--- config.mk ---
export PLATFORM = ihp-sg13g2
export DESIGN_NAME = pc_link_stack
export DESIGN_NICKNAME = d
export VERILOG_FILES = /design/src/rtl/pc_link_stack.sv
export SDC_FILE = /design/constraint.sdc
export NUM_CORES = 1
export LEC_CHECK = 0
export BUFFER_PORTS_ARGS = -buffer_cell sg13g2_buf_1
export CORE_AREA = 20 20 154 130
export CTS_BUF_LIST = sg13g2_buf_8 sg13g2_buf_16
export DETAILED_ROUTE_END_ITERATION = 10
export DIE_AREA = 0 0 174 150
export GPL_TIMING_DRIVEN = 1
export PLACE_DENSITY = 0.64
export SLEW_MARGIN = 20
export SYNTH_ARGS = -nofsm -noshare
export SYNTH_HDL_FRONTEND = slang
export SYNTH_SLANG_ARGS = --single-unit
--- constraint.sdc ---
create_clock -name clock -period 1.1 [get_ports clock]
set_input_delay 0.22 -clock clock [delete_from_list [all_inputs] [get_ports clock]]
set_output_delay 0.22 -clock clock [all_outputs]
set_load 0.01 [all_outputs]
--- src/rtl/pc_link_stack.sv ---
// ---------------------------------------------------------------------------
// pc_link_stack
//
// Purpose:
//   Produces the link value for the register file. The link is the PC, or
//   the PC plus LINK_OFFSET for opcodes that need the incremented link.
//   The block also keeps a hardware return-address stack for call/return
//   opcodes. The stack reports full/empty status and has sticky
//   overflow/underflow flags. A push while full can either be dropped or
//   overwrite the oldest entry, as set by WRAP_ON_FULL.
//
// Ports:
//   clock                           in   rising-edge clock
//   reset                           in   synchronous, active-high reset
//   program_counter  [PC_WIDTH]     in   current PC
//   operation        [OP_WIDTH]     in   decoded opcode at program_counter
//   enable                          in   instruction valid this cycle
//   stall                           in   pipeline hold, blocks stack updates
//   flush                           in   clears stack and flags next edge
//   registers_file_program_counter  out  link value (combinational)
//   return_pc        [PC_WIDTH]     out  top of stack, 0 when empty
//   stack_full                      out  count == DEPTH
//   stack_empty                     out  count == 0
//   overflow                        out  sticky, push while full
//   underflow                       out  sticky, pop while empty
// ---------------------------------------------------------------------------
module pc_link_stack #(
    parameter int                    PC_WIDTH     = 12,
    parameter int                    OP_WIDTH     = 6,
    parameter int                    DEPTH        = 4,
    parameter logic [PC_WIDTH-1:0]   LINK_OFFSET  = PC_WIDTH'(1),
    parameter logic [OP_WIDTH-1:0]   INC_LIMIT    = 6'b010011,
    parameter logic [OP_WIDTH-1:0]   OP_EXTRA_INC = 6'b010111,
    parameter logic [OP_WIDTH-1:0]   OP_CALL      = 6'b010100,
    parameter logic [OP_WIDTH-1:0]   OP_RETURN    = 6'b010101,
    parameter bit                    WRAP_ON_FULL = 1'b0
) (
    input  logic                clock,
    input  logic                reset,
    input  logic [PC_WIDTH-1:0] program_counter,
    input  logic [OP_WIDTH-1:0] operation,
    input  logic                enable,
    input  logic                stall,
    input  logic                flush,
    output logic [PC_WIDTH-1:0] registers_file_program_counter,
    output logic [PC_WIDTH-1:0] return_pc,
    output logic                stack_full,
    output logic                stack_empty,
    output logic                overflow,
    output logic                underflow
);

    localparam int PTR_W = $clog2(DEPTH);
    localparam int CNT_W = PTR_W + 1;

    logic [PC_WIDTH-1:0] entries_q [DEPTH];
    logic [PC_WIDTH-1:0] entries_d [DEPTH];
    logic [PTR_W-1:0]    top_q, top_d;
    logic [CNT_W-1:0]    count_q, count_d;
    logic                overflow_q, overflow_d;
    logic                underflow_q, underflow_d;

    logic                inc_sel;
    logic [PC_WIDTH-1:0] link_pc;
    logic                upd, push, pop;
    logic                full, empty;
    logic [PTR_W-1:0]    top_next;

    // Link value: this path is purely combinational. It ignores enable
    // and stall, so the register file always sees the correct link.
    assign inc_sel = (operation < INC_LIMIT) || (operation == OP_EXTRA_INC)
                  || (operation == OP_CALL);
    assign link_pc = inc_sel ? (program_counter + LINK_OFFSET) : program_counter;
    assign registers_file_program_counter = link_pc;

    assign upd  = enable & ~stall & ~reset & ~flush;
    assign push = upd & (operation == OP_CALL);
    assign pop  = upd & (operation == OP_RETURN);

    assign full  = (count_q == CNT_W'(DEPTH));
    assign empty = (count_q == '0);

    // DEPTH is a power of two, so the pointer wraps naturally.
    assign top_next = top_q + PTR_W'(1);

    always_comb begin
        entries_d   = entries_q;
        top_d       = top_q;
        count_d     = count_q;
        overflow_d  = overflow_q;
        underflow_d = underflow_q;

        if (flush) begin
            for (int i = 0; i < DEPTH; i++) begin
                entries_d[i] = '0;
            end
            top_d       = '0;
            count_d     = '0;
            overflow_d  = 1'b0;
            underflow_d = 1'b0;
        end else if (push) begin
            if (!full) begin
                top_d            = top_next;
                entries_d[top_next] = link_pc;
                count_d          = count_q + CNT_W'(1);
            end else begin
                overflow_d = 1'b1;
                // In circular mode, top_next points at the oldest entry.
                // That entry is overwritten, so count stays at DEPTH.
                if (WRAP_ON_FULL) begin
                    top_d               = top_next;
                    entries_d[top_next] = link_pc;
                end
            end
        end else if (pop) begin
            if (!empty) begin
                top_d   = top_q - PTR_W'(1);
                count_d = count_q - CNT_W'(1);
            end else begin
                underflow_d = 1'b1;
            end
        end
    end

    always_ff @(posedge clock) begin
        if (reset) begin
            for (int i = 0; i < DEPTH; i++) begin
                entries_q[i] <= '0;
            end
            top_q       <= '0;
            count_q     <= '0;
            overflow_q  <= 1'b0;
            underflow_q <= 1'b0;
        end else begin
            entries_q   <= entries_d;
            top_q       <= top_d;
            count_q     <= count_d;
            overflow_q  <= overflow_d;
            underflow_q <= underflow_d;
        end
    end

    assign return_pc   = empty ? '0 : entries_q[top_q];
    assign stack_full  = full;
    assign stack_empty = empty;
    assign overflow    = overflow_q;
    assign underflow   = underflow_q;

endmodule

--- ihp-sg13g2_excerpts/config.mk ---
# Some lines of ihp-sg13g2/config.mk
# The design's config.mk overrides what is set with ?=.
export DONT_USE_CELLS += \
sg13g2_lgcp_1 \
sg13g2_sighold \
sg13g2_slgcp_1 \
sg13g2_dfrbp_2
export CORE_MARGIN ?= 17.5
export PLACE_DENSITY ?= 0.65
export MIN_ROUTING_LAYER    ?= Metal2
export MAX_ROUTING_LAYER    ?= Metal5
--- ihp-sg13g2_excerpts/tech.lef ---
# Some lines of ihp-sg13g2/lef/sg13g2_tech.lef
LAYER Metal2
  TYPE ROUTING ;
  DIRECTION VERTICAL ;
  PITCH 0.48 ;
  WIDTH 0.20 ;
END Metal2
LAYER Metal3
  TYPE ROUTING ;
  DIRECTION HORIZONTAL ;
  PITCH 0.42 ;
  WIDTH 0.20 ;
END Metal3
LAYER Metal4
  TYPE ROUTING ;
  DIRECTION VERTICAL ;
  PITCH 0.48 ;
  WIDTH 0.20 ;
END Metal4
LAYER Metal5
  TYPE ROUTING ;
  DIRECTION HORIZONTAL ;
  PITCH 0.42 ;
  WIDTH 0.20 ;
END Metal5
# Some lines of ihp-sg13g2/lef/sg13g2_stdcell.lef
SITE CoreSite
  CLASS CORE ;
  SIZE 0.48 BY 3.78 ;
END CoreSite
--- ihp-sg13g2_excerpts/setRC.tcl ---
# Some lines of ihp-sg13g2/setRC.tcl
# kohm/um and pF/um, for estimates until the routed wires are extracted.
set_layer_rc -layer Metal2 -resistance 2.53519E-03 -capacitance 1.69121E-04
set_layer_rc -layer Metal3 -resistance 1.54329E-03 -capacitance 1.82832E-04
set_layer_rc -layer Metal4 -resistance 6.31424E-04 -capacitance 1.66454E-04
set_layer_rc -layer Metal5 -resistance 6.84051E-04 -capacitance 8.57431E-05
set_wire_rc -signal -resistance 2.07259E-03 -capacitance 1.73072E-04
set_wire_rc -clock -resistance 2.48603E-03 -capacitance 1.44812E-04
--- ihp-sg13g2_excerpts/cells.lib ---
/* Excerpt of the cell library that the flow read, with its values unchanged. Cells: for some kinds
   of gate, the type with the most instances after synthesis of run 1. Some cells of the worst setup
   path after layout of run 1 are included. Delay tables are given for some arcs of that path.
   Everything else is left out. */
/* ihp-sg13g2/lib/sg13g2_stdcell_typ_1p20V_25C.lib */
library (sg13g2_stdcell_typ_1p20V_25C) {
  delay_model : table_lookup;
  capacitive_load_unit (1,pf);
  leakage_power_unit : "1pW";
  time_unit : "1ns";
  voltage_unit : "1V";
  nom_temperature : 25;
  nom_voltage : 1.2;
  operating_conditions (sg13g2_stdcell_typ_1p20V_25C) {
    process : 1;
    temperature : 25;
    voltage : 1.2;
  }
  lu_table_template (TIMING_DELAY_7x7ds1) {
    variable_1 : input_net_transition;
    variable_2 : total_output_net_capacitance;
  }
  cell (sg13g2_a21oi_1) {
    area : 9.072;
    cell_leakage_power : 114.477;
    pin (Y) {
      direction : "output";
      function : "!((A1*A2)+B1)";
      max_capacitance : 0.3;
    }
    pin (A1) {
      direction : "input";
      capacitance : 0.00301392;
    }
    pin (A2) {
      direction : "input";
      capacitance : 0.00304949;
    }
    pin (B1) {
      direction : "input";
      capacitance : 0.00287829;
    }
  }
  cell (sg13g2_dfrbpq_1) {
    area : 48.9888;
    cell_leakage_power : 510.516;
    pin (Q) {
      direction : "output";
      function : "IQ";
      max_capacitance : 0.3;
    }
    pin (CLK) {
      direction : "input";
      capacitance : 0.00276968;
    }
    pin (D) {
      direction : "input";
      capacitance : 0.00141962;
    }
    pin (RESET_B) {
      direction : "input";
      capacitance : 0.00508666;
    }
    ff (IQ,IQN) {
      clear : "RESET_B'";
      clocked_on : "CLK";
      next_state : "D";
    }
  }
  cell (sg13g2_inv_1) {
    area : 5.4432;
    cell_leakage_power : 63.0032;
    pin (Y) {
      direction : "output";
      function : "!(A)";
      max_capacitance : 0.3;
      timing () {
        related_pin : "A";
        timing_sense : negative_unate;
        timing_type : combinational;
        cell_fall (TIMING_DELAY_7x7ds1) {
          index_1 ("0.0186, 0.0966, 0.174, 0.3294, 0.6408, 1.263, 2.5074");
          index_2 ("0.001, 0.0234, 0.039, 0.0648, 0.108, 0.18, 0.3");
          values ( \
            "0.0198838, 0.0721482, 0.106608, 0.163526, 0.258838, 0.417664, 0.68239", \
            "0.0396842, 0.11785, 0.155482, 0.21366, 0.309006, 0.467732, 0.732414", \
            "0.0504068, 0.151895, 0.196172, 0.259858, 0.357974, 0.517016, 0.781368", \
            "0.0639681, 0.20284, 0.259958, 0.33725, 0.447722, 0.613551, 0.87889", \
            "0.0825663, 0.278092, 0.355484, 0.457674, 0.59548, 0.788178, 1.07181", \
            "0.10692, 0.382434, 0.493138, 0.633677, 0.820791, 1.06594, 1.40599", \
            "0.138582, 0.518518, 0.678865, 0.883179, 1.1421, 1.4823, 1.92415" \
          );
        }
      }
    }
    pin (A) {
      direction : "input";
      capacitance : 0.00286745;
    }
  }
  cell (sg13g2_nor2b_1) {
    area : 9.072;
    cell_leakage_power : 130.258;
    pin (Y) {
      direction : "output";
      function : "!(A+!B_N)";
      max_capacitance : 0.3;
    }
    pin (A) {
      direction : "input";
      capacitance : 0.00292348;
    }
    pin (B_N) {
      direction : "input";
      capacitance : 0.00226593;
    }
  }
  cell (sg13g2_nor2b_2) {
    area : 12.7008;
    pin (Y) {
      direction : "output";
      function : "!(A+!B_N)";
      max_capacitance : 0.6;
      timing () {
        related_pin : "B_N";
        timing_sense : positive_unate;
        timing_type : combinational;
        cell_rise (TIMING_DELAY_7x7ds1) {
          index_1 ("0.0186, 0.0966, 0.174, 0.3294, 0.6408, 1.263, 2.5074");
          index_2 ("0.001, 0.0468, 0.078, 0.1296, 0.216, 0.36, 0.6");
          values ( \
            "0.0785573, 0.213982, 0.30378, 0.452294, 0.700361, 1.11411, 1.80351", \
            "0.116584, 0.252127, 0.34221, 0.490906, 0.739416, 1.15316, 1.84362", \
            "0.14183, 0.278166, 0.368214, 0.51686, 0.765546, 1.17908, 1.86885", \
            "0.178896, 0.316831, 0.406917, 0.555457, 0.803968, 1.21797, 1.90772", \
            "0.230183, 0.372619, 0.462722, 0.611102, 0.859727, 1.27363, 1.96328", \
            "0.299348, 0.451771, 0.541562, 0.690273, 0.938432, 1.35275, 2.04218", \
            "0.39223, 0.563752, 0.653312, 0.801278, 1.05065, 1.46385, 2.15312" \
          );
        }
      }
    }
    pin (A) {
      direction : "input";
      capacitance : 0.00567165;
    }
    pin (B_N) {
      direction : "input";
      capacitance : 0.00268047;
    }
  }
  cell (sg13g2_o21ai_1) {
    area : 9.072;
    cell_leakage_power : 126.64;
    pin (Y) {
      direction : "output";
      function : "!((A1+A2)*B1)";
      max_capacitance : 0.3;
    }
    pin (A1) {
      direction : "input";
      capacitance : 0.00337155;
    }
    pin (A2) {
      direction : "input";
      capacitance : 0.0033406;
    }
    pin (B1) {
      direction : "input";
      capacitance : 0.00320963;
    }
  }
  cell (sg13g2_xnor2_1) {
    area : 14.5152;
    pin (Y) {
      direction : "output";
      function : "!(A^B)";
      max_capacitance : 0.3;
      timing () {
        related_pin : "A";
        timing_sense : non_unate;
        timing_type : combinational;
        cell_rise (TIMING_DELAY_7x7ds1) {
          index_1 ("0.0186, 0.0966, 0.174, 0.3294, 0.6408, 1.263, 2.5074");
          index_2 ("0.001, 0.0234, 0.039, 0.0648, 0.108, 0.18, 0.3");
          values ( \
            "0.0543961, 0.186415, 0.276347, 0.425112, 0.673708, 1.0878, 1.77715", \
            "0.0819378, 0.218583, 0.308879, 0.457737, 0.706543, 1.12047, 1.81123", \
            "0.0990472, 0.246367, 0.337443, 0.486359, 0.735361, 1.15033, 1.8393", \
            "0.12188, 0.295512, 0.392438, 0.544284, 0.793939, 1.20834, 1.89846", \
            "0.150674, 0.374493, 0.486539, 0.652652, 0.911142, 1.32857, 2.01918", \
            "0.186094, 0.487448, 0.627663, 0.825129, 1.11529, 1.55645, 2.25615", \
            "0.232454, 0.638056, 0.827124, 1.08221, 1.43543, 1.94333, 2.70026" \
          );
        }
      }
    }
    pin (A) {
      direction : "input";
      capacitance : 0.00562179;
    }
    pin (B) {
      direction : "input";
      capacitance : 0.00508831;
    }
  }
}
== Word-level counts from Yosys, hierarchy flattened ==
Index checks and enable logic that the tools add are counted.
Storage, ports and cells
  bits of input ports: 23
  bits in latches: 0
  word-level logic and storage cells: 61
  RAM bits: 0
  memories: 0
  memory bits (read-only): 0
  register bits after elaboration: 55
Cells by class
  mux-type cells: 16
  multiply operators: 0
  $lt $le $gt $ge: 4
  bitwise gates (word level): 12
  div/mod/pow operators: 0
  equality and inequality tests: 6
  reductions and logical operators: 10
  shifts and indexed selects: 0
  add/sub/neg operators: 5
Operators with widths (number)
  two-way mux 12 bit: 5
  bitwise mux 48 bit: 1
  binary-select mux 12 bit (select 2 bit): 1
  demux 12 bit (select 2 bit): 1
  equality test 6 x 5 -> 1 bit, second input constant: 3
  adder 12 x 1 -> 12 bit, second input constant: 1
  two-way mux 3 bit: 4
  two-way mux 2 bit: 4
  greater-or-equal comparator 3 bit, second input constant: 2
  less-than comparator 6 x 5 -> 1 bit, second input constant: 1
  inverter 2 -> 3 bit: 2
  AND reduction 3 bit: 2
  bitwise AND 1 bit: 5
  inverter 1 bit: 5
  inequality test 2 bit, second input constant: 2
  AND reduction 2 bit: 2
  adder 3 x 1 -> 3 bit, second input constant: 1
  equality test 3 bit, second input constant: 1
  logical NOT 3 bit: 1
  less-than comparator 3 x 1 -> 1 bit, second input constant: 1
  subtractor 3 x 1 -> 3 bit, second input constant: 1
  adder 2 x 1 -> 2 bit, second input constant: 1
  logical OR 1 bit: 2
  nonzero test 2 bit: 1
  3 further kinds: 3

== Longest topological paths before layout ==
Gate-level depths: netlist of run 1.
  depth after elaboration: 7
  gate-level depth with buffers: 8
  gate-level depth less buffers: 6

== Worst setup path after synthesis of run 1 ==
OpenSTA, ideal clock, no wires.
  path kind: input port to output port
  from: in operation[2]
  to: out registers_file_program_counter[9]
  stages: 6
  path slack: -106 ps
  arrival time: 986 ps
  path through: nor2b_2 > a221oi_1 > buf_4 > nor4_1 > xnor2_1 > inv_1
Between the ends
  longest elaborated chain between the ends: 4
  elaborated cells between the ends (all ways): 6
Ends and longest elaborated chain
  from (decl): RTL line 41  | input logic [OP_WIDTH-1:0] operation,
  less-than comparator 6 x 5 -> 1 bit or equality test 6 x 5 -> 1 bit (tied branches): RTL line 71  | assign inc_sel = (operation < INC_LIMIT) || (operation == OP_EXTRA_INC)
  logical OR 1 bit: RTL line 71
  logical OR 1 bit (*): RTL line 72  | || (operation == OP_CALL);
  two-way mux 12 bit (*): RTL line 73  | assign link_pc = inc_sel ? (program_counter + LINK_OFFSET) : program_counter;
  to (decl): RTL line 45  | output logic [PC_WIDTH-1:0] registers_file_program_counter,
Every way passes the cells marked *; elsewhere a longest branch is shown, timed or not.

== Worst setup path after layout of run 1 ==
Ends and elaborated chain as after synthesis.

== Cells and area after synthesis of run 1, for the excerpt's cell types ==
Instances and area
  dfrbpq_1: number 55, area 2694.4 sq um
  a21oi_1: number 55, area 499.0 sq um
  o21ai_1: number 49, area 444.5 sq um
  inv_1: number 22, area 119.8 sq um
  nor2b_1: number 16, area 145.2 sq um
  xnor2_1: number 15, area 217.7 sq um
  nor2b_2: number 1, area 12.7 sq um
  types not in the excerpt (26): number 97, area 1453.3 sq um
  total: number 310, area 5586.5 sq um

== Cell delays on the worst setup path of the routed design of run 1 ==
With extracted wires. A load is pins plus wire; the timer also models wire resistance, so a delay can differ from the table's value at that load.
Launch
  path kind: input port to output port
  input arrival: 0.2200 ns
Arc by arc
  buf_16: timing arc A to X, transitions rise to rise, wire delay to the input 0.0002 ns, slew at the input 0.0004 ns, fanout 2, output load 0.0075 pF, arc delay 0.0485 ns
  nor2b_2: timing arc B_N to Y, transitions rise to rise, wire delay to the input 0.0001 ns, slew at the input 0.0151 ns, fanout 2, output load 0.0077 pF, arc delay 0.0967 ns
  a221oi_1: timing arc A2 to Y, transitions rise to fall, wire delay to the input 0.0001 ns, slew at the input 0.0523 ns, fanout 1, output load 0.0090 pF, arc delay 0.1061 ns
  buf_8: timing arc A to X, transitions fall to fall, wire delay to the input 0.0000 ns, slew at the input 0.1000 ns, fanout 6, output load 0.0428 pF, arc delay 0.1159 ns
  buf_8: timing arc A to X, transitions fall to fall, wire delay to the input 0.0014 ns, slew at the input 0.0330 ns, fanout 1, output load 0.0069 pF, arc delay 0.0720 ns
  nor4_2: timing arc A to Y, transitions fall to rise, wire delay to the input 0.0001 ns, slew at the input 0.0188 ns, fanout 1, output load 0.0105 pF, arc delay 0.1681 ns
  xnor2_1: timing arc A to Y, transitions rise to rise, wire delay to the input 0.0002 ns, slew at the input 0.1482 ns, fanout 2, output load 0.0130 pF, arc delay 0.1702 ns
  inv_1: timing arc A to Y, transitions rise to fall, wire delay to the input 0.0002 ns, slew at the input 0.1402 ns, fanout 1, output load 0.0060 pF, arc delay 0.0659 ns
  buf_2: timing arc A to X, transitions fall to fall, wire delay to the input 0.0001 ns, slew at the input 0.0448 ns, fanout 1, output load 0.0123 pF, arc delay 0.0884 ns
End of the path
  arrival time: 1.1542 ns
  data required time: 0.8800 ns
  path slack: -0.2742 ns

==> key figures, run 1 <==
Routing
  – Vias per cell: between 5 and 6
  – Antenna Violating Nets Remaining: 0
  – Pre-antenna DRT Iters: 4
  – Drt drc: 0
  – Via count: between 2000 and 3000
  – Initial DRC count: approximately 120
  – Detailed-route wire length: 12750 um
  – WL/cell: ~25 um
  – Routed wire length on Metal3: ~5300 um
  – Metal4 WL: approximately 420 um
  – Metal2 Routed Length: around 7000 um

Timing
  – Final setup violation count: 62
  – Fin. Hold Viols: 0
  – Final period util: 124.9%
  – FMAX: around 730 MHz
  – Slew HR: around nine tenths
  – Max Slew Vio Count: 0
  – Worst slew pin tran: roughly 0.21 ns
  – PnR worst setup slack: -0.2742 ns
  – Max-fanout violation count: 0
  – Clock Skews: ~0.0032 ns
  – Unrepaired setup endpoints after global routing: yes
  – Tmin final: 1.374 ns
  – Setup TNS: -4.817 ns

Outcome
  – Failing checks: setup timing
  – Status: finished with violations

Finish
  – Proportion of layout cells with a drive suffix above 1: roughly 28%
  – Most frequent cells in the layout: 75 x buf_1, 55 x tiehi, 51 x dfrbpq_1
  – Post-route cell area: 0.007987 sq mm
  – Final net count: approximately 540
  – Area Overhead vs Synth: 42.97%
  – Commonest non-fill, non-tap cell in the layout: buf_1
  – Post-Layout Cell Count: just over 500
  – Diodes inserted: 0

CTS
  – CTS tree: done
  – Root buffer cell: buf_8
  – CTS Buffer Depth: 2
  – CTS sink cnt: 55
  – Post-CTS Hold Buffers: 0
  – Insertion delay to the later sink of the worst-skew pair: 0.18 ns
  – CTS Buf Count: 9
  – Clk slew on worst S/H paths: about 0.030 ns
  – Htree depth: 3

Floorplan
  – Die area: between 0.02 and 0.03 sq mm
  – Rows: 28
  – Tap cells: 0
  – Die height: roughly 150 um
  – Die width: 174 um
  – Ports: 51
  – Initial Utilization: between 30% and 40%
  – Core ar.: 0.01412 sq mm

Power and ir drop
  – Peak supply drop: 11720 uV
  – Pleak: approximately 440 nW
  – Power consumption: roughly 0.0041 W
  – Pwr Density: around 500 mW/mm^2

Placement
  – Post-DP HPWL: between 9000 and 10000 um
  – GP Congestion: between 0.5 and 0.6
  – Placed Area: 0.006958 sq mm
  – Placed insts: between 400 and 500
  – Setup slack after placement: -0.2822 ns
  – Port bufs: 50

Worst setup path
  – Critical path type: in2out
  – Required time worst endpoint: 0.88 ns
  – Cell mode on critical path: buf_8
  – Max stage delay on crit path: between 0.15 and 0.2 ns
  – Kind of cell adding the most delay to the critical path: buffers and inverters
  – Buf+Inv Stages, Crit Path: 5
  – Crit path capture type: primary output
  – Slowest CP cell: nor4_2
  – CP Cell Sequence: buf_16, nor2b_2, a221oi_1, buf_8, buf_8, nor4_2, xnor2_1, inv_1, buf_2
  – Startpoint Class: primary input
  – Arr. time, crit path: ~1.2 ns
  – Crit path max fanout: 6

Flow run
  – Max-Cap Viols: 0

Hold path
  – Class of the worst hold path: reg2reg

Yosys
  – Primary FF master, synth: dfrbpq_1
  – Share of the synthesized area in the top cell type: 48.23%
  – Netlist cell types: 33
  – Top post-synthesis cells by area: dfrbpq_1 48%, a21oi_1 8.9%, mux4_1 8.2%, o21ai_1 8.0%, xnor2_1 3.9%
  – Cell accounting for the most synthesized area: dfrbpq_1
  – Post-synthesis cell area: approximately 0.0056 sq mm
  – Register area share after synthesis: around half
  – Seq cells post-synth: 55
  – Mean Syn Cell Area: about 18 sq um
  – Yosys Warn Count: 1
  – Cells after Synth: 310

Global routing
  – Pin count of the biggest net entering global routing: 9
  – Vias in the first global route: approximately 3000
  – GRT overflow: 0
  – Initial antenna violation count: 0
  – Wire length of the first global-routing pass: between 15000 and 20000 um
  – Gr usage total: between 6 and 7%
==> per-stage QoR <==
step	util, %	hold slack (ns)
2_1_floorplan	-	0.2869
3_3_place_gp	49.27	0.2752
3_5_place_dp	49.27	0.2775
4_1_cts	54.29	0.2868
5_1_grt	56.55	0.3103
6_report	56.55	0.2812
==> cell families after synthesis <==
logic type      share of synthesized area (%)
compound gates                          17.15
xor+xnor                                4.417
buf+inv                                 7.697
flops                                   48.23
mux                                     8.867
other cells                            0.1299
simple gates                            13.51
==> final cells by class <==
class                           count  area [sq um]
Clock buffer                        9         212.3
Clock inverter                      1         5.443
Fill cell                         753          6136
Inverter                           23         127.0
Multi-Input combinational cell    211          2642
Sequential cell                    55          2702
Tie cell                           55         399.2
Timing Repair Buffer              163          1900
==> layer usage <==
layer | part of all wire (%) | vias to the layer above | GRT usage [%]
Metal2 | 55 | 1317 | 17.89
Metal4 | 3.3 | 2 | 0
Metal1 | - | 1517 | -
Metal3 | 42 | 82 | 9.751
Metal5 | 0.039 | - | 0
==> sequential cells by signal, indices dropped and copies added, names as in the netlist <==
register / flops
count_q: 3
overflow: 1
underflow: 1
entries_q: 48
top_q: 2
==> final timing paths <==
| kind | from | end | slack [ns] | depth (start not counted) |
|---|---|---|---|---|
| hold reg to reg | overflow | overflow | 0.28 | 2 |
| hold / removal | overflow | overflow | 0.28 | 2 |
| setup / recovery | operation[2] | registers_file_program_counter[9] | -0.27 | 9 |
| setup reg to reg | count_q[1] | entries_q[12] | -0.01 | 7 |
==> worst reg2reg max path, delay by kind of cell, from the launching register on <==
family	cells	stage delay (ns)
AO/OA/AOI/OAI	2	0.14
buffers and inverters	2	0.27
flip-flops	1	0.21
AND/OR/NAND/NOR	3	0.37
==> cell usage after synthesis (2+ instances only) <==
master	instances
a21oi_1	55
dfrbpq_1	55
o21ai_1	49
inv_1	22
nor2b_1	16
xnor2_1	15
mux4_1	12
buf_4	10
nor2_1	10
nand3_1	7
nand2_1	6
nor3_1	6
nor4_1	6
buf_8	5
nand4_1	4
buf_1	3
nor2_2	3
nor3_2	3
nor4_2	3
and2_1	2
and4_1	2
buf_2	2
nand2b_1	2
or2_1	2
xor2_1	2
==> timing repair <==
action / CTS / global route
gates resized for setup: 70 / 38
setup buffers: 24 / 27
pin swaps: 23 / 19
endpoints found under the setup margin: 69 / 81
==> power by group <==
part	internal [W]	switching, W
sequential	0.00271	0.000000114
clock	0.000605	0.000483
combinational	0.000144	0.000159
No activity file was read; power rests on OpenSTA's default activity.
==> run 2: changes to the inputs <==
- ABC_AREA: unset -> 1
- CORE_AREA: 20 20 154 130 -> 20 20 147 125
- DIE_AREA: 0 0 174 150 -> 0 0 167 145
==> run 2 against run 1 <==
Against the previous run:
- the flow still finishes with violations (setup timing)
- final area decreased by 4.5%
- cell count up 3.3%
- count of clock-buffer cells in the layout unchanged
- wire length is 6.9% lower
- critical path depth increased by 7
- combinational power decreased by 22%
- worst hold slack improved by 0.0020 ns
- via count shrank 2.3%
- die area shrank 7.2%
- highest routed layer unchanged
==> key figures, run 2 <==
Outcome
  – Status: finished with violations (unchanged)
  – Failing checks: setup timing (unchanged)

Finish
  – Diodes inserted: 0 (unchanged)
  – Final net count: 558 (was 541)
  – Area Overhead vs Synth: 50.99% (was 42.97%)
  – FILL cells: 715 (was 753)
  – Proportion of layout cells with a drive suffix above 1: 26.97% (was 28.24%)
  – Post-Layout Cell Count: 534 (was 517)
  – Largest register FFs: 48 (unchanged)
  – Commonest non-fill, non-tap cell in the layout: buf_1 (unchanged)
  – Top register by number of flip-flops: entries_q (unchanged)
  – Most frequent cells in the layout: 94 x buf_1, 55 x tiehi, 51 x dfrbpq_1 (was 75 x buf_1, 55 x tiehi, 51 x dfrbpq_1)
  – Largest regs: entries_q x48, count_q x3, top_q x2 (unchanged)

CTS
  – CTS sink cnt: 55 (unchanged)
  – CTS Buffer Depth: 2 (unchanged)
  – Clk slew on worst S/H paths: 0.03 ns (about the same)
  – CTS Buf Count: 9 (unchanged)
  – Insertion delay to the later sink of the worst-skew pair: 0.18 ns (about the same)
  – Htree depth: 3 (unchanged)
  – Post-CTS Hold Buffers: 0 (unchanged)
  – Root buffer cell: buf_8 (unchanged)
  – CTS tree: done (unchanged)

Routing
  – Pre-antenna DRT Iters: 5 (was 4)
  – Via count: 2852 (was 2918)
  – Drt drc: 0 (unchanged)
  – Antenna Violating Nets Remaining: 0 (unchanged)
  – WL/cell: 22.24 um (was 24.67 um)
  – Detailed-route wire length: 11880 um (was 12750 um)
  – Initial DRC count: 109 (was 121)
  – Vias per cell: 5.341 (was 5.644)

Floorplan
  – Tap cells: 0 (unchanged)
  – Die height: 145 um (was 150 um)
  – Core ar.: 0.01293 sq mm (was 0.01412 sq mm)
  – Ports: 51 (unchanged)
  – Rows: 27 (was 28)
  – Die area: 0.02422 sq mm (was 0.02610 sq mm)
  – Initial Utilization: 39.04% (was 39.56%)
  – Die width: 167 um (was 174 um)

Placement
  – GP Congestion: 0.5289 (was 0.5124)
  – Port bufs: 50 (unchanged)
  – Post-DP HPWL: 8812 um (was 9484 um)
  – Placed insts: 485 (was 474)
  – Setup slack after placement: -0.7168 ns (was -0.2822 ns)

Timing
  – Max-fanout violation count: 0 (unchanged)
  – Unrepaired setup endpoints after global routing: yes (unchanged)
  – Slew HR: 92.78% (was 91.68%)
  – Final hold slack: 0.2832 ns (was 0.2812 ns)
  – Worst slew pin tran: 0.1810 ns (was 0.2087 ns)
  – Tmin final: 1.702 ns (was 1.374 ns)
  – Fin. Hold Viols: 0 (unchanged)
  – Final period util: 154.7% (was 124.9%)
  – Final setup violation count: 77 (was 62)
  – Clock Skews: 0.002779 ns (was 0.003173 ns)
  – FMAX: 587.5 MHz (was 727.7 MHz)
  – Max Slew Vio Count: 0 (unchanged)
  – Setup TNS: -16.48 ns (was -4.817 ns)
  – PnR worst setup slack: -0.6020 ns (was -0.2742 ns)

Yosys
  – Cell accounting for the most synthesized area: dfrbpq_1 (unchanged)
  – Top post-synthesis cells by area: dfrbpq_1 53%, a21oi_1 12%, o21ai_1 8.8%, a22oi_1 5.4%, inv_1 3.9% (was dfrbpq_1 48%, a21oi_1 8.9%, mux4_1 8.2%, o21ai_1 8.0%, xnor2_1 3.9%)
  – Post-synthesis cell area: 0.005049 sq mm (was 0.005587 sq mm)
  – Mean Syn Cell Area: 15.54 sq um (was 18.02 sq um)
  – Primary FF master, synth: dfrbpq_1 (unchanged)
  – Register area share after synthesis: 53.37% (was 48.23%)
  – Cells after Synth: 325 (was 310)
  – Netlist cell types: 20 (was 33)
  – Top-count cell post-synth: a21oi_1
  – Seq cells post-synth: 55 (unchanged)
  – Share of the synthesized area in the top cell type: 53.37% (was 48.23%)
  – Post-synth top cells: 67 x a21oi_1, 55 x dfrbpq_1, 49 x o21ai_1, 36 x inv_1, 25 x a22oi_1 (was 55 x a21oi_1, 55 x dfrbpq_1, 49 x o21ai_1, 22 x inv_1, 16 x nor2b_1)
  – Yosys Warn Count: 1 (unchanged)

Worst setup path
  – Startpoint Class: primary input (unchanged)
  – Buf+Inv Stages, Crit Path: 5 (unchanged)
  – Arr. time, crit path: 1.48 ns (was 1.15 ns)
  – Max stage delay on crit path: 0.15 ns (was 0.17 ns)
  – Required time worst endpoint: 0.88 ns (about the same)
  – Crit path capture type: primary output (unchanged)
  – CP Cell Sequence: buf_1, nor2_2, nand3_1, inv_2, nand2b_2, nand2_2, nand4_1, buf_2, nor3_2, nand4_1, buf_2, nor2_2, nand3_1, nand2_1, nand2_2, buf_8 (was buf_16, nor2b_2, a221oi_1, buf_8, buf_8, nor4_2, xnor2_1, inv_1, buf_2)
  – Crit path max fanout: 2 (was 6)
  – Critical path type: in2out (unchanged)
  – Slowest CP cell: nand4_1 (was nor4_2)
  – Kind of cell adding the most delay to the critical path: simple AND/OR/NAND/NOR gates (was buffers and inverters)

Global routing
  – GRT overflow: 0 (unchanged)
  – Vias in the first global route: 2886 (was 2998)
  – Grt peak-use layer: Metal2 (unchanged)
  – Initial antenna violation count: 0 (unchanged)
  – Metal2 Usage GRT: 16.35% (was 17.89%)
  – Grt Metal4 use: 0% (unchanged)
  – Gr usage total: 6.460% (was 6.628%)
  – Pin count of the biggest net entering global routing: 9 (unchanged)
  – Wire length of the first global-routing pass: 18190 um (was 19380 um)
  – Metal3 Usage GRT: 10.22% (was 9.751%)

Power and ir drop
  – Pleak: 383.2 nW (was 441.0 nW)
  – Pwr Density: 528.8 mW/mm^2 (was 513.0 mW/mm^2)
  – Peak supply drop: 22440 uV (was 11720 uV)

Flow run
  – Max-Cap Viols: 0 (unchanged)

Hold path
  – Class of the worst hold path: reg2reg (unchanged)
## run 2: layout make-up
class	count	area, sq um	share of cell area (%)
Multi-Input combinational cell	213	2172	28.49
Sequential cell	55	2702	35.44
Clock inverter	1	5.443	0.07139
Tie cell	55	399.2	5.236
Clock buffer	9	212.3	2.784
Inverter	38	274.0	3.594
Timing Repair Buffer	163	1860	24.39
## run 2: per-layer routing
layer   vias up  wire length [um]
Metal4        4               132
Metal5        -                 8
Metal2     1275              6578
Metal1     1533                 -
Metal3       40              5157
## run 2: tightest hold or removal path, cell delays in order, from the launching register on
cell and delay, ns:
dfrbpq_1 0.17, a21oi_1 0.04, nor2_1 0.03
## run 2: path summary, 6_finish.rpt
kind	from	to	slack (ns)	cells past startpoint
setup / recovery	operation[5]	registers_file_program_counter[11]	-0.60	16
hold / removal	overflow	overflow	0.28	2
setup reg to reg	count_q[0]	entries_q[44]	0.02	11
hold reg to reg	overflow	overflow	0.28	2
## run 2: metrics by stage
stage	utilization [%]	instance area [sq um]	total power [W]
6_report	58.95	7624	0.004032
5_1_grt	58.95	7624	0.004136
4_1_cts	56.75	7339	0.004027
3_5_place_dp	50.88	6581	0.002913
3_3_place_gp	50.88	6581	0.002909
2_1_floorplan	-	5625	0.002824
## run 2: logic make-up after synthesis
group / share of synthesized area (%)
compound gates: 26.22
xor+xnor: 2.875
other cells: 0.1438
simple gates: 10.64
flops: 53.37
buf+inv: 6.757
## run 2: timing repair
action,CTS,global route
pin swaps,32,17
setup endpoints to repair,78,79
resized for setup,84,30
setup buffers,28,22
cloned,0,0
## run 2: report_power, final
part | switching [W] | internal, W
Clock | 0.000486 | 0.000605
Combinational | 0.000141 | 0.0000935
Sequential | 0.000000114 | 0.00271
Total | 0.000627 | 0.00340
==> run 3: changes to the inputs <==
- BUFFER_PORTS_ARGS: -buffer_cell sg13g2_buf_1 -> unset
- DONT_BUFFER_PORTS: unset -> 1
- PLACE_DENSITY: 0.64 -> 0.6
==> run 3 against run 2 <==
Against the previous run:
- the run still ends with setup timing unresolved
- sequential share of layout area up 1.4 points
- setup slack better by 0.11 ns
- cell count down 7.7%
- sequential cell count unchanged
- non-clock buffer count down 41
- combinational power down 11%
- core utilization down 2.3 points
- highest routed layer is now Metal4
==> key figures, run 3 (synthesis gave the netlist of run 2 again) <==
Timing
  – Tmin final: 1.591 ns (was 1.702 ns)
  – Unrepaired setup endpoints after global routing: yes (unchanged)
  – PnR worst setup slack: -0.4905 ns (was -0.6020 ns)
  – Final period util: 144.6% (was 154.7%)
  – Fin. Hold Viols: 0 (unchanged)
  – Slew HR: 93.24% (was 92.78%)
  – Final setup violation count: 66 (was 77)
  – Max-fanout violation count: 0 (unchanged)
  – FMAX: 628.7 MHz (was 587.5 MHz)
  – Worst slew pin tran: 0.1694 ns (was 0.1810 ns)
  – Max Slew Vio Count: 0 (unchanged)
  – Clock Skews: 0.002851 ns (was 0.002779 ns)

CTS
  – CTS tree: done (unchanged)
  – Htree depth: 3 (unchanged)
  – CTS sink cnt: 55 (unchanged)
  – Insertion delay to the later sink of the worst-skew pair: 0.17 ns (was 0.18 ns)
  – Root buffer cell: buf_8 (unchanged)
  – CTS Buffer Depth: 2 (unchanged)
  – CTS Buf Count: 9 (unchanged)
  – Clk slew on worst S/H paths: 0.03 ns (about the same)

Routing
  – WL/cell: 23.30 um (was 22.24 um)
  – Initial DRC count: 108 (was 109)
  – Detailed-route wire length: 11490 um (was 11880 um)
  – Via count: 2710 (was 2852)
  – Drt drc: 0 (unchanged)
  – Antenna Violating Nets Remaining: 0 (unchanged)
  – Vias per cell: 5.497 (was 5.341)
  – Pre-antenna DRT Iters: 4 (was 5)

Floorplan
  – Core ar.: 0.01293 sq mm (unchanged)
  – Tap cells: 0 (unchanged)
  – Die width: 167 um (unchanged)
  – Die height: 145 um (unchanged)
  – Rows: 27 (unchanged)
  – Die area: 0.02422 sq mm (unchanged)
  – Initial Utilization: 39.04% (unchanged)
  – Ports: 51 (unchanged)

Finish
  – Top register by number of flip-flops: entries_q (unchanged)
  – Diodes inserted: 0 (unchanged)
  – Final net count: 517 (was 558)
  – Largest regs: entries_q x48, count_q x3, top_q x2 (unchanged)
  – Largest register FFs: 48 (unchanged)
  – Post-route cell area: 0.007323 sq mm (was 0.007624 sq mm)
  – Most frequent cells in the layout: 57 x buf_1, 55 x tiehi, 52 x dfrbpq_1 (was 94 x buf_1, 55 x tiehi, 51 x dfrbpq_1)
  – Area Overhead vs Synth: 45.02% (was 50.99%)
  – Proportion of layout cells with a drive suffix above 1: 32.86% (was 26.97%)
  – Commonest non-fill, non-tap cell in the layout: buf_1 (unchanged)

Global routing
  – GRT overflow: 0 (unchanged)
  – Pin count of the biggest net entering global routing: 9 (unchanged)
  – Wire length of the first global-routing pass: 18010 um (was 18190 um)
  – Initial antenna violation count: 0 (unchanged)
  – Vias in the first global route: 2832 (was 2886)
  – Gr usage total: 6.351% (was 6.460%)

Worst setup path
  – Required time worst endpoint: 0.88 ns (about the same)
  – Crit path max fanout: 5 (was 2)
  – Critical path type: in2out (unchanged)
  – Startpoint Class: primary input (unchanged)
  – Crit path capture type: primary output (unchanged)
  – Arr. time, crit path: 1.37 ns (was 1.48 ns)

Placement
  – Port bufs: 0 (was 50)
  – Post-DP HPWL: 8341 um (was 8812 um)
  – GP Congestion: 0.5547 (was 0.5289)
  – Setup slack after placement: -0.5489 ns (was -0.7168 ns)
  – Placed Area: 0.006104 sq mm (was 0.006581 sq mm)

Power and ir drop
  – Peak supply drop: 15460 uV (was 22440 uV)
  – Switching share of power: 15.10% (was 15.55%)
  – Internal Power: 0.003392 W (was 0.003404 W)
  – Switching Power: 0.0006033 W (was 0.0006271 W)
  – Clk pwr share: 27.1% (about the same)
  – Pleak: 397.2 nW (was 383.2 nW)
  – Logic pwr share: 5.2% (was 5.8%)
  – Sequential Power Share: 67.7% (was 67.1%)
  – Pwr Density: 545.6 mW/mm^2 (was 528.8 mW/mm^2)

Hold path
  – Class of the worst hold path: in2reg (was reg2reg)

Flow run
  – Max-Cap Viols: 0 (unchanged)

Outcome
  – Status: finished with violations (unchanged)
  – Failing checks: setup timing (unchanged)
## run 3: cell type report
class,instances,area (sq um)
fill,725,5610
sequential,55,2700
multi-input combinational,213,2281
timing repair buffer,122,1422
tie,55,399.2
inverter,38,303.0
clock buffer,9,212.3
clock inverter,1,5.443
## run 3: worst max-delay path, stage by stage
cell and delay [ns]:
inv_8 0.01, nor2_2 0.06, nand3_1 0.09, inv_2 0.04, nand2b_2 0.05, nand2_2 0.04
nand4_1 0.13, nor3_2 0.12, nand4_1 0.16, buf_2 0.12, nor2_2 0.06, nand3_1 0.08
nand2_1 0.06, nand2_2 0.11
## run 3: final timing paths
| kind | from | endpoint | slack (ns) | cells past startpoint |
|---|---|---|---|---|
| hold / removal | operation[0] | underflow | 0.17 | 2 |
| setup reg to reg | top_q[1] | entries_q[9] | 0.01 | 8 |
| setup / recovery | operation[2] | registers_file_program_counter[11] | -0.49 | 14 |
| hold reg to reg | overflow | overflow | 0.33 | 2 |
## run 3: metal layers
layer | track usage, % | up-vias | wire length [um]
Metal2 | 14.96 | 1221 | 6007
Metal4 | 0 | 0 | 216
Metal1 | - | 1451 | -
Metal5 | 0 | - | 0
Metal3 | 10.90 | 38 | 5264
## run 3: per-stage QoR
| stage | hold slack [ns] | utilization (%) | power [W] | setup TNS (ns) | std cells |
|---|---|---|---|---|---|
| 2_1_floorplan | 0.2758 | - | 0.002824 | -14.22 | 379 |
| 3_3_place_gp | 0.3092 | 47.19 | 0.002875 | -17.35 | 435 |
| 3_5_place_dp | 0.3207 | 47.19 | 0.002876 | -20.33 | 435 |
| 4_1_cts | 0.1670 | 54.81 | 0.004002 | -14.54 | 483 |
| 5_1_grt | 0.1798 | 56.62 | 0.004109 | -22.03 | 493 |
| 6_report | 0.1738 | 56.62 | 0.003995 | -13.36 | 493 |
## run 3: power groups by stage
stage / clock (W) / sequential, W / combinational (W)
6_report: 0.00108 / 0.00271 / 0.000208
5_1_grt: 0.00117 / 0.00270 / 0.000233
4_1_cts: 0.00110 / 0.00270 / 0.000193
3_5_place_dp: 0 / 0.00273 / 0.000144
3_3_place_gp: 0 / 0.00273 / 0.000143
2_1_floorplan: 0 / 0.00273 / 0.0000917
## run 3: what timing repair did
action / CTS / global route
resized for setup: 97 / 43
setup endpoints to repair: 66 / 77
hold buffers: 0 / 0
setup buffers: 45 / 25
endpoints found under the hold margin: 0 / 0
pin swaps: 17 / 15
